==> src/rtl/sparc_control_unit.sv <==
// Hardwired Moore FSM control unit for the SPARC V8 subset datapath (format 3 ALU, load, store).
// Optional MFC watchdog enabled by defining MFC_TIMEOUT_EN (adds mem_timeout port).
module sparc_control_unit #(
  parameter int TIMEOUT_CYCLES = 16
) (
  input  logic        Clk,
  input  logic        RESET,
  input  logic [31:0] IR_Out,
  input  logic        MFC,
  output logic        NPC_enable,
  output logic        PC_enable,
  output logic        MDR_Enable,
  output logic        MAR_Enable,
  output logic        register_file_enable,
  output logic        RAM_enable,
  output logic        PSR_Enable,
  output logic [2:0]  extender_select,
  output logic [1:0]  PC_In_Mux_select,
  output logic [1:0]  ALUA_Mux_select,
  output logic [2:0]  ALUB_Mux_select,
  output logic        MDR_Mux_select,
  output logic [4:0]  in_PA,
  output logic [4:0]  in_PB,
  output logic [4:0]  in_PC,
  output logic [5:0]  ALU_op,
`ifdef MFC_TIMEOUT_EN
  output logic        mem_timeout,
`endif
  output logic [5:0]  RAM_OpCode
);

  typedef enum logic [3:0] {
    S_IDLE, S_ALU_EXEC, S_LD_MAR, S_LD_MEM, S_LD_WB,
    S_ST_MAR, S_ST_MDR, S_ST_MEM, S_FINISH
  } state_t;

  state_t      r_state, w_next;
  logic [31:0] r_ir;
  logic        w_dispatch;
  logic        w_to_hit;
  logic        w_unused;

  wire [1:0] w_op  = r_ir[31:30];
  wire [4:0] w_rd  = r_ir[29:25];
  wire [5:0] w_op3 = r_ir[24:19];
  wire [4:0] w_rs1 = r_ir[18:14];
  wire       w_i   = r_ir[13];
  wire [4:0] w_rs2 = r_ir[4:0];

  wire [1:0] w_new_op  = IR_Out[31:30];
  wire [5:0] w_new_op3 = IR_Out[24:19];

  assign w_dispatch = (IR_Out != r_ir);
  assign w_unused   = ^{w_op, r_ir[12:5]};

`ifdef MFC_TIMEOUT_EN
  localparam int CW = (TIMEOUT_CYCLES > 1) ? $clog2(TIMEOUT_CYCLES) : 1;
  logic [CW-1:0] r_to_cnt;
  logic          r_mem_timeout;
  wire           w_mem_wait = (r_state == S_LD_MEM) || (r_state == S_ST_MEM);

  assign w_to_hit    = w_mem_wait && !MFC && (r_to_cnt == CW'(TIMEOUT_CYCLES - 1));
  assign mem_timeout = r_mem_timeout;

  always_ff @(posedge Clk) begin
    if (!RESET) begin
      r_to_cnt      <= '0;
      r_mem_timeout <= 1'b0;
    end else begin
      r_mem_timeout <= w_to_hit;
      if (w_mem_wait && !MFC && !w_to_hit) r_to_cnt <= r_to_cnt + CW'(1);
      else                                 r_to_cnt <= '0;
    end
  end
`else
  logic w_unused_param;
  assign w_to_hit       = 1'b0;
  assign w_unused_param = (TIMEOUT_CYCLES != 0);
`endif

  always_ff @(posedge Clk) begin
    if (!RESET) begin
      r_state <= S_IDLE;
      r_ir    <= '0;
    end else begin
      r_state <= w_next;
      if (r_state == S_IDLE && w_dispatch) r_ir <= IR_Out;
    end
  end

  always_comb begin
    w_next = r_state;
    case (r_state)
      S_IDLE: begin
        if (w_dispatch) begin
          w_next = S_FINISH;
          if (w_new_op == 2'b10) w_next = S_ALU_EXEC;
          else if (w_new_op == 2'b11) begin
            case (w_new_op3)
              6'b000000, 6'b000001, 6'b000010: w_next = S_LD_MAR;
              6'b000100, 6'b000101, 6'b000110: w_next = S_ST_MAR;
              default:                         w_next = S_FINISH;
            endcase
          end
        end
      end
      S_ALU_EXEC: w_next = S_FINISH;
      S_LD_MAR:   w_next = S_LD_MEM;
      S_LD_MEM:   if (MFC) w_next = S_LD_WB; else if (w_to_hit) w_next = S_FINISH;
      S_LD_WB:    w_next = S_FINISH;
      S_ST_MAR:   w_next = S_ST_MDR;
      S_ST_MDR:   w_next = S_ST_MEM;
      S_ST_MEM:   if (MFC || w_to_hit) w_next = S_FINISH;
      S_FINISH:   w_next = S_IDLE;
      default:    w_next = S_IDLE;
    endcase
  end

  always_comb begin
    NPC_enable           = 1'b0;
    PC_enable            = 1'b0;
    MDR_Enable           = 1'b0;
    MAR_Enable           = 1'b0;
    register_file_enable = 1'b0;
    RAM_enable           = 1'b0;
    PSR_Enable           = 1'b0;
    extender_select      = '0;
    PC_In_Mux_select     = '0;
    ALUA_Mux_select      = '0;
    ALUB_Mux_select      = '0;
    MDR_Mux_select       = 1'b0;
    in_PA                = '0;
    in_PB                = '0;
    in_PC                = '0;
    ALU_op               = '0;
    RAM_OpCode           = '0;
    // Address and ALU stages share operand B selection: immediate or rs2.
    if (r_state == S_ALU_EXEC || r_state == S_LD_MAR || r_state == S_ST_MAR) begin
      in_PA = w_rs1;
      if (w_i) ALUB_Mux_select = 3'd1;
      else     in_PB = w_rs2;
    end
    case (r_state)
      S_ALU_EXEC: begin
        ALU_op               = w_op3;
        in_PC                = w_rd;
        register_file_enable = 1'b1;
        PSR_Enable           = w_op3[4];
      end
      S_LD_MAR, S_ST_MAR: MAR_Enable = 1'b1;
      S_ST_MDR: begin
        in_PB          = w_rd;
        MDR_Mux_select = 1'b1;
        MDR_Enable     = 1'b1;
      end
      S_ST_MEM: begin
        RAM_enable = 1'b1;
        RAM_OpCode = w_op3;
      end
      S_LD_MEM: begin
        RAM_enable = 1'b1;
        RAM_OpCode = w_op3;
        MDR_Enable = 1'b1;
      end
      S_LD_WB: begin
        ALU_op               = 6'b000010;
        ALUA_Mux_select      = 2'd3;
        ALUB_Mux_select      = 3'd3;
        in_PC                = w_rd;
        register_file_enable = 1'b1;
      end
      S_FINISH: begin
        PC_enable  = 1'b1;
        NPC_enable = 1'b1;
      end
      default: ;
    endcase
  end

endmodule

==> config.mk <==
export PLATFORM = asap7
export DESIGN_NAME = sparc_control_unit
export DESIGN_NICKNAME = d
export VERILOG_FILES = /design/src/rtl/sparc_control_unit.sv
export SDC_FILE = /design/constraint.sdc
export NUM_CORES = 1
export LEC_CHECK = 0
export BUFFER_PORTS_ARGS = -buffer_cell BUFx2_ASAP7_75t_R
export CELL_PAD_IN_SITES_DETAIL_PLACEMENT = 0
export CELL_PAD_IN_SITES_GLOBAL_PLACEMENT = 1
export CORE_ASPECT_RATIO = 1.5
export CORE_UTILIZATION = 41
export CORNER = BC
export DETAILED_ROUTE_END_ITERATION = 16
export GPL_ROUTABILITY_DRIVEN = 0
export HOLD_SLACK_MARGIN = 5.0
export PLACE_DENSITY = 0.89
export SLEW_MARGIN = 20
export SYNTH_ARGS = -nofsm -noshare
export SYNTH_HDL_FRONTEND = slang
export SYNTH_SLANG_ARGS = --single-unit
==> constraint.sdc <==
# times in ps, capacitances in fF
create_clock -name Clk -period 310 [get_ports Clk]
set_input_delay 31 -clock Clk [delete_from_list [all_inputs] [get_ports Clk]]
set_output_delay 31 -clock Clk [all_outputs]
set_load 5 [all_outputs]
==> results.json, run 1 <==
{
  "peakVddDrop_mv": 3.460,
  "min_from": "IR_Out[17]",
  "period_needed_ps": 296.9,
  "crit_fanout": 11,
  "startpoint": "r_state[0]$_SDFFE_PN0P_",
  "synth-seq-area-share_pct": 29.58,
  "drive_gt1_share_pct": 47.13,
  "critPathKind": "reg2out",
  "cp_slowest_stage_delay_ps": 62,
  "netlist-cell-type-count": 27,
  "wl_per_cell_um": 1.823,
  "num_io_pins": 80,
  "rows": 41,
  "cp_data_arrival_time_ps": 266,
  "synth.cell_area_um2": 35.49,
  "grt-ovfl-total": 0,
  "ys_warn_count": 1,
  "max_freq_mhz": 3368,
  "clk_pin_slew_worst_paths_ps": 18,
  "crit_chain": "NOR2x1 > AND2x2 > OA21x2 > NOR2x1 > OR3x1 > OAI22x1 > BUFx2",
  "fillers": 478,
  "area_delta_synth_final_pct": 17.95,
  "vias": 2687,
  "hp-class": "in2reg",
  "layout_common_cells": "BUFx2, INVx1, AO21x1, OA211x2, DFFHQNx1",
  "fin_area_um2": 41.86,
  "power_w": 0.0005251,
  "layout_commonest_cell": "BUFx2",
  "via_per_inst": 6.249,
  "finalMaxSlewViolations": 0,
  "hpwl_um": 602.9,
  "clk_latency_ps": 43,
  "start_util_pct": 42.40,
  "critical_path_required_ps": 279,
  "syn_area_per_cell_um2": 0.1232,
  "report.final.hold_viol_count": 0,
  "drt-m2-wl_um": 272,
  "setup_tns_ps": 0,
  "die_area_um2": 128.5,
  "grt_usage_pct": 7.538,
  "grt_max_degree": 38,
  "fin_crit_sh_pct": 95.77,
  "grt_pass1_wl_mm": 1.217,
  "grt_pass1_vias": 2576,
  "die_h_um": 13.39,
  "postSynthCellCount": 288,
  "die_w_um": 9.596,
  "clock_skew_ps": 2.993,
  "hold_buffers": 0,
  "grt.busiest_layer": "M2",
  "h-tree-depth": 2,
  "m2_usage_pct": 15.84,
  "tightestPinTransition_ps": 90.67,
  "finalNetCount": 382,
  "cp_common_cell": "NOR2x1",
  "use_m3_pct": 14.63,
  "p_per_area_mw_per_mm2": 12550,
  "m4_length_um": 82,
  "clk_path_buf_depth": 2,
  "wl_um": 784,
  "synth_seq_cells": 36,
  "initialDrtViolationCount": 61,
  "leakage_nw": 25.52,
  "use_m4_pct": 3.044,
  "cts_tree": "done",
  "end_kind": "output pin",
  "drc_errors": 0,
  "status": "finished clean",
  "cts_setup_buffers": 0,
  "relSlewSlack_pct": 71.67,
  "diodes": 0,
  "finalSetupViolCount": 0,
  "place_area_um2": 40.74,
  "rsz0062_at_grt": "false",
  "coreArea_um2": 83.69,
  "wl_m3_um": 382,
  "clock_sinks": 36,
  "cts_buffers": 5,
  "reg2reg_from": "r_ir[19]$_SDFFE_PN0P_",
  "firstDrtPassIters": 4,
  "antenna_left": 0,
  "cts_root_buf": "BUFx4",
  "drv_cap": 0,
  "critPathLaunchType": "flip-flop",
  "io_buffers": 73,
  "cp_slowest_cell": "DFFHQNx1"
}
==> critical path: cells and delay by family (launching register included) <==
family | cells | cell delay [ps]
AOI/OAI and AO/OA | 2 | 33
DFF | 1 | 62
and+or+nand+nor | 4 | 102
buffers and inverters | 1 | 22
==> registers in the layout, indices dropped and copies added (netlist names) <==
name,cells
r_ir,32
r_state,4
==> cell type report <==
type	instances	area, um^2	share of cell area, %
Inverter	46	2.012	4.807
Sequential cell	36	10.53	25.15
Tie cell	6	0.2624	0.6270
Tap cell	82	2.391	5.712
Multi-Input combinational cell	174	19.81	47.34
Timing Repair Buffer	78	5.759	13.76
Clock buffer	8	1.094	2.612
==> power breakdown <==
part / switching (W) / total, W / internal [W] / leakage (nW)
Sequential: 0.0000237 / 0.000224 / 0.000200 / 5.85
Combinational: 0.0000640 / 0.000150 / 0.0000861 / 18.8
Clock: 0.0000618 / 0.000151 / 0.0000896 / 0.924
Total: 0.000149 / 0.000525 / 0.000376 / 25.5
==> cells by family after synthesis <==
logic type,count (synthesis),share of synthesized area [%]
buffers and inverters,77,14.46
AOI/OAI and AO/OA,83,25.23
xor gates and xnor gates,34,15.53
other,1,0.1233
and+or+nand+nor,57,15.08
DFF,36,29.58
==> routing by layer <==
metal	up-vias	part of all wire, %
M5	0	5.9
M3	154	49
M2	1425	35
M4	45	10
M7	-	0
M6	0	0
M1	1063	-
==> cell usage after synthesis, drive strengths merged <==
| master | n | area, um^2 |
|---|---|---|
| OAI21 | 2 | 0.2333 |
| AND3 | 4 | 0.3499 |
| NAND2 | 2 | 0.2333 |
| AO31 | 1 | 0.2333 |
| OA21 | 3 | 0.3062 |
| TIELO | 1 | 0.04374 |
| OR5 | 4 | 0.4666 |
| AO21 | 35 | 3.062 |
| XOR2 | 2 | 0.3208 |
| INV | 46 | 2.012 |
| OAI22 | 5 | 0.7290 |
| OR4 | 7 | 0.7144 |
| OR3 | 4 | 0.3499 |
| AND2 | 3 | 0.2624 |
| AND4 | 6 | 0.6124 |
| AO22 | 1 | 0.1312 |
| NOR2 | 24 | 2.100 |
| DFFHQN | 36 | 10.50 |
| OA211 | 35 | 4.082 |
| XNOR2 | 32 | 5.190 |
| AOI211 | 1 | 0.1750 |
| OR2 | 3 | 0.2624 |
| BUF | 31 | 3.120 |
==> path summary, 6_finish.rpt <==
| check | endpoint | slack, ps | cells after the start |
|---|---|---|---|
| max | in_PB[0] | 13 | 7 |
| min | r_ir[17]$_SDFFE_PN0P_ | 9 | 2 |
| max reg2reg | r_ir[21]$_SDFFE_PN0P_ | 51 | 6 |
| min reg2reg | r_ir[9]$_SDFFE_PN0P_ | 68 | 3 |
==> repair_timing <==
| action | 4_1_cts | 5_1_grt |
|---|---|---|
| endpoints found under the hold margin | 0 | 0 |
| setup endpoints to repair | 0 | 5 |
| resized for setup | 0 | 2 |
==> per-stage QoR <==
| stage | hold slack (ps) | instances | worst slack, ps | utilization (%) |
|---|---|---|---|---|
| finish | 8.877 | 430 | 13.10 | 50.02 |
| global route | 7.951 | 430 | 3.434 | 50.02 |
| CTS | 9.484 | 430 | 6.681 | 49.98 |
| detailed placement | 55.62 | 422 | 53.92 | 48.68 |
| global placement | 55.61 | 422 | 52.94 | 48.68 |
| floorplan | 42.08 | 293 | 72.09 | - |
(Power assumes the default switching activity.)
==> run 2: changes to the inputs <==
--- a/config.mk
+++ b/config.mk
@@ -14,7 +14,7 @@
 export DETAILED_ROUTE_END_ITERATION = 16
 export GPL_ROUTABILITY_DRIVEN = 0
 export HOLD_SLACK_MARGIN = 5.0
-export PLACE_DENSITY = 0.89
+export PLACE_DENSITY = 0.87
 export SLEW_MARGIN = 20
 export SYNTH_ARGS = -nofsm -noshare
 export SYNTH_HDL_FRONTEND = slang
==> run 2 against run 1 <==
Compared with the run above:
- critical path depth is the same
- via count shrank 1.4%
- sequential power is essentially flat
- count of clock-buffer cells in the layout shrank 1
- cell count is the same
- die area is the same
- power shrank 0.21%
- final area is essentially flat
- maximum frequency shrank 0.11%
==> results.json, run 2 (synthesis results as in run 1) <==
{
  "die_area_um2": 128.5,
  "critPathTopFamily": "simple AND/OR/NAND/NOR gates",
  "rsz0062_at_grt": "false",
  "io_buffers": 73,
  "instances_no_fill": 430,
  "finalSetupViolCount": 0,
  "wl_um": 780,
  "switchingPower_w": 0.0001535,
  "drv_cap": 0,
  "status": "finished clean",
  "place_area_um2": 40.74,
  "fin_area_um2": 41.84,
  "fin_crit_sh_pct": 95.88,
  "via_per_inst": 6.160,
  "fillers": 492,
  "clock_sinks": 36,
  "hold_buffers": 0,
  "p_per_area_mw_per_mm2": 12520,
  "grt_max_degree": 38,
  "cts_setup_buffers": 0,
  "cp_common_cell": "NOR2x1",
  "hpwl_um": 604,
  "firstDrtPassIters": 4,
  "power_w": 0.0005241,
  "p_int_w": 0.0003705,
  "start_util_pct": 42.40,
  "critPathKind": "reg2out",
  "wl_per_cell_um": 1.814,
  "finalMaxSlewViolations": 0,
  "coreArea_um2": 83.69,
  "cp_slowest_stage_delay_ps": 62,
  "setup_tns_ps": 0,
  "initialDrtViolationCount": 59,
  "end_kind": "output pin",
  "largestRegisters": "r_ir x32, r_state x4",
  "clk_path_buf_depth": 2,
  "cp_slowest_cell": "DFFHQNx1",
  "leakage_nw": 25.52,
  "crit_fanout": 11,
  "grt-ovfl-total": 0,
  "clock_power_share_pct": 28.8,
  "vias": 2649,
  "dp_cells": 422,
  "grt_pass1_wl_mm": 1.203,
  "hp-class": "in2reg",
  "layout_common_cells": "BUFx2, INVx1, AO21x1, OA211x2, DFFHQNx1",
  "clk_latency_ps": 43,
  "period_needed_ps": 297.2,
  "die_w_um": 9.596,
  "crit_chain": "NOR2x1 > AND2x2 > OA21x2 > NOR2x1 > OR3x1 > OAI22x1 > BUFx2",
  "antenna_left": 0,
  "critPathLaunchType": "flip-flop",
  "drive_gt1_share_pct": 47.13,
  "diodes": 0,
  "peakVddDrop_mv": 3.899,
  "rows": 41,
  "power_frac_seq_pct": 42.5,
  "h-tree-depth": 2,
  "cp_data_arrival_time_ps": 266,
  "drc_errors": 0,
  "combPwrFrac_pct": 28.7,
  "die_h_um": 13.39,
  "num_io_pins": 80,
  "cts_buffers": 5,
  "relSlewSlack_pct": 72.65,
  "clk_pin_slew_worst_paths_ps": 19,
  "critical_path_required_ps": 279,
  "layout_commonest_cell": "BUFx2",
  "finalNetCount": 382,
  "largest_reg_flops": 32,
  "grt_usage_pct": 7.436,
  "fin_util_pct": 50.00,
  "cts_tree": "done",
  "max_freq_mhz": 3364,
  "switching_share_pct": 29.29,
  "clock_skew_ps": 2.948,
  "grt_pass1_vias": 2583,
  "cts_root_buf": "BUFx4",
  "cp_num_buf_inv": 1,
  "area_delta_synth_final_pct": 17.91,
  "top_register": "r_ir",
  "report.final.hold_viol_count": 0,
  "tightestPinTransition_ps": 87.51
}
[run 2: cell count changes in the layout (fill, tap and decap cells not counted), sizes merged]
cell	delta
BUF	-1
INV	+1
[run 2: final timing paths]
| kind | start | end | slack, ps | cells past startpoint |
|---|---|---|---|---|
| min | IR_Out[16] | r_ir[16]$_SDFFE_PN0P_ | 9 | 2 |
| min reg2reg | r_ir[12]$_SDFFE_PN0P_ | r_ir[12]$_SDFFE_PN0P_ | 69 | 3 |
| max reg2reg | r_ir[2]$_SDFFE_PN0P_ | r_state[1]$_SDFFE_PN0P_ | 48 | 7 |
| max | r_state[0]$_SDFFE_PN0P_ | in_PB[0] | 13 | 7 |
[run 2: timing repair]
item                                    4_1_cts  5_1_grt
endpoints found under the setup margin        0        5
endpoints found under the hold margin         0        0
gates resized for setup                       0        2
[run 2: area by class of cell]
type	count	area (um^2)	share of cell area [%]
Multi-Input combinational cell	174	19.81	47.35
Inverter	46	2.012	4.808
Timing Repair Buffer	78	5.759	13.76
Tie cell	6	0.2624	0.6272
Clock inverter	1	0.1021	0.2439
Tap cell	82	2.391	5.714
Sequential cell	36	10.53	25.16
Clock buffer	7	0.9769	2.334
[run 2: layer usage]
metal	wire (um)	track usage, %	share of wire [%]	vias up
M7	0	0	0	-
M6	0	0	0	0
M5	46	3.544	5.9	0
M4	74	2.324	9.5	46
M3	390	15.23	50	166
M2	267	15.23	34	1374
M1	-	-	-	1063
[run 2: per-stage QoR]
step	hold slack (ps)	setup slack, ps
2_1_floorplan	42.08	72.09
3_3_place_gp	55.53	49.22
3_5_place_dp	55.81	46.46
4_1_cts	8.659	6.706
5_1_grt	7.266	3.433
6_report	8.730	12.76
[run 2: power by group through the flow]
stage	Combinational, W	Sequential (W)	Clock, W
after floorplan	0.000133	0.000225	0
after global routing	0.000156	0.000224	0.000156
after global placement	0.000150	0.000229	0
after CTS	0.000151	0.000223	0.000152
after detailed placement	0.000150	0.000229	0
final	0.000150	0.000223	0.000151
==> run 3: changes to the inputs <==
--- a/config.mk
+++ b/config.mk
@@ -9,12 +9,13 @@
 export CELL_PAD_IN_SITES_DETAIL_PLACEMENT = 0
 export CELL_PAD_IN_SITES_GLOBAL_PLACEMENT = 1
 export CORE_ASPECT_RATIO = 1.5
-export CORE_UTILIZATION = 41
+export CORE_UTILIZATION = 37
 export CORNER = BC
+export CTS_BUF_LIST = BUFx16f_ASAP7_75t_R
 export DETAILED_ROUTE_END_ITERATION = 16
 export GPL_ROUTABILITY_DRIVEN = 0
 export HOLD_SLACK_MARGIN = 5.0
-export PLACE_DENSITY = 0.87
+export PLACE_DENSITY = 0.83
 export SLEW_MARGIN = 20
 export SYNTH_ARGS = -nofsm -noshare
 export SYNTH_HDL_FRONTEND = slang
==> constraint.sdc (replaced) <==
# times in ps, capacitances in fF
create_clock -name Clk -period 270 [get_ports Clk]
set_input_delay 27 -clock Clk [delete_from_list [all_inputs] [get_ports Clk]]
set_output_delay 27 -clock Clk [all_outputs]
set_load 5 [all_outputs]
==> run 3 against run 2 <==
Compared with the run above:
- global-route usage is 0.38 points lower
- cell count rose by 3.5%
- hold slack gained 9.5 ps
- final area is 4.1% higher
- die area increased by 8.8%
- critical path depth unchanged
- clock skew decreased by 0.81 ps
- clock power increased by 73%
- first-iteration DRC count shrank 8.5%
- highest routed layer unchanged
==> results.json, run 3 (synthesis results as in run 1) <==
{
  "antenna_left": 0,
  "peakVddDrop_mv": 4.871,
  "finalSetupViolCount": 0,
  "grt-ovfl-total": 0,
  "die_h_um": 13.99,
  "report.final.hold_viol_count": 0,
  "hpwl_um": 622.9,
  "crit_fanout": 9,
  "die_area_um2": 139.9,
  "clk_pin_slew_worst_paths_ps": 9,
  "initialDrtViolationCount": 54,
  "instances_no_fill": 445,
  "grt.busiest_layer": "M3",
  "finalMaxSlewViolations": 0,
  "diodes": 0,
  "layout_commonest_cell": "BUFx2",
  "coreArea_um2": 94.30,
  "m2_usage_pct": 14.22,
  "h-tree-depth": 2,
  "cp_slowest_cell": "DFFHQNx2",
  "vias": 2674,
  "drive_gt1_share_pct": 47.90,
  "wl_m3_um": 405,
  "place_area_um2": 41.76,
  "crit_cells": 7,
  "die_w_um": 9.996,
  "critPathKind": "reg2out",
  "m4_length_um": 63,
  "grt_pass1_vias": 2649,
  "period_needed_ps": 260.1,
  "cts_setup_buffers": 0,
  "min_from": "IR_Out[29]",
  "cp_num_buf_inv": 2,
  "seq_area_um2": 10.51,
  "holdWs_ps": 18.27,
  "grt_usage_pct": 7.056,
  "clock_sinks": 36,
  "drc_errors": 0,
  "r2r_slack_ps": 12,
  "cp_data_arrival_time_ps": 233,
  "rsz0062_at_grt": "false",
  "critPathLaunchType": "flip-flop",
  "fillers": 539,
  "wl_um": 802,
  "rows": 44,
  "p_per_area_mw_per_mm2": 16060,
  "fin_area_um2": 43.55,
  "largest_reg_flops": 32,
  "fin_crit_sh_pct": 96.32,
  "cts_root_buf": "BUFx16f",
  "tightestPinTransition_ps": 91.53,
  "dp_cells": 437,
  "reg2reg_from": "r_ir[7]$_SDFFE_PN0P_",
  "critical_path_required_ps": 243,
  "clock_skew_ps": 2.142,
  "multi_input_area_um2": 19.81,
  "r2r-end": "r_ir[24]$_SDFFE_PN0P_",
  "status": "finished clean",
  "use_m4_pct": 2.252,
  "via_per_inst": 6.009,
  "firstDrtPassIters": 2,
  "finalNetCount": 391,
  "top_register": "r_ir",
  "drt-m2-wl_um": 294,
  "r2r_cells": 6,
  "cts_tree": "done",
  "relSlewSlack_pct": 71.40,
  "end_kind": "output pin",
  "leakage_nw": 27.38,
  "setup_tns_ps": 0,
  "grt_pass1_wl_mm": 1.242,
  "critPathCapture": "in_PB[0]",
  "setup_ws_ps": 9.927,
  "use_m3_pct": 14.75,
  "grt_max_degree": 38,
  "wl_per_cell_um": 1.802,
  "crit_chain": "INVx1 > AND3x1 > OA21x2 > NOR2x1 > OR3x1 > OAI22x1 > BUFx2",
  "cp_slowest_stage_delay_ps": 54,
  "num_io_pins": 80,
  "drv_cap": 0,
  "largestRegisters": "r_ir x32, r_state x4",
  "max_freq_mhz": 3845,
  "startpoint": "r_state[1]$_SDFFE_PN0P_",
  "io_buffers": 73,
  "cts_buffers": 5,
  "clk_path_buf_depth": 2,
  "start_util_pct": 37.63,
  "area_delta_synth_final_pct": 22.72,
  "layout_common_cells": "BUFx2, INVx1, AO21x1, OA211x2, DFFHQNx1",
  "dp_slack_ps": 13.38,
  "critPathTopFamily": "simple AND/OR/NAND/NOR gates",
  "hp-class": "in2reg",
  "clk_latency_ps": 32
}
## run 3: routing by layer
metal | vias to the layer above | share of wire (%)
M3 | 135 | 50
M2 | 1417 | 37
M1 | 1080 | -
M6 | 0 | 0
M7 | - | 0
M4 | 42 | 7.9
M5 | 0 | 4.7
## run 3: timing repair
item,CTS,global route
endpoints found under the setup margin,0,5
gates resized for setup,0,1
hold buffers,0,0
## run 3: through the flow
step / utilization, % / total power, W
after CTS: 46.17 / 0.0007015
final: 46.18 / 0.0006995
after global placement: 44.28 / 0.0004415
after floorplan: - / 0.0004112
after global routing: 46.18 / 0.0007171
after detailed placement: 44.28 / 0.0004429
## run 3: area by class of cell
type	instances	share of cell area (%)
multi-input cells	174	45.50
flip-flops and latches	36	24.14
tie cells	6	0.6026
inverters	46	4.620
clock buffers	5	3.683
clock inverters	3	0.4017
repair buffers	87	15.17
well taps	88	5.892
## run 3: how the worst min path moves through the flow
stage | to | slack [ps] | cells after the start
floorplan | r_ir[0]$_SDFFE_PN0P_ | 38 | 1
global placement | r_ir[16]$_SDFFE_PN0P_ | 52 | 2
detailed placement | r_ir[8]$_SDFFE_PN0P_ | 52 | 2
CTS | r_ir[29]$_SDFFE_PN0P_ | 17 | 2
global route | r_ir[4]$_SDFFE_PN0P_ | 17 | 2
finish | r_ir[29]$_SDFFE_PN0P_ | 18 | 2
## run 3: power breakdown
| group | leakage, nW | switching [W] | total (W) | internal (W) |
|---|---|---|---|---|
| logic | 19.9 | 0.0000785 | 0.000183 | 0.000104 |
| registers | 5.80 | 0.0000233 | 0.000255 | 0.000232 |
| clock network | 1.73 | 0.0000889 | 0.000261 | 0.000172 |
| total | 27.4 | 0.000191 | 0.000700 | 0.000509 |
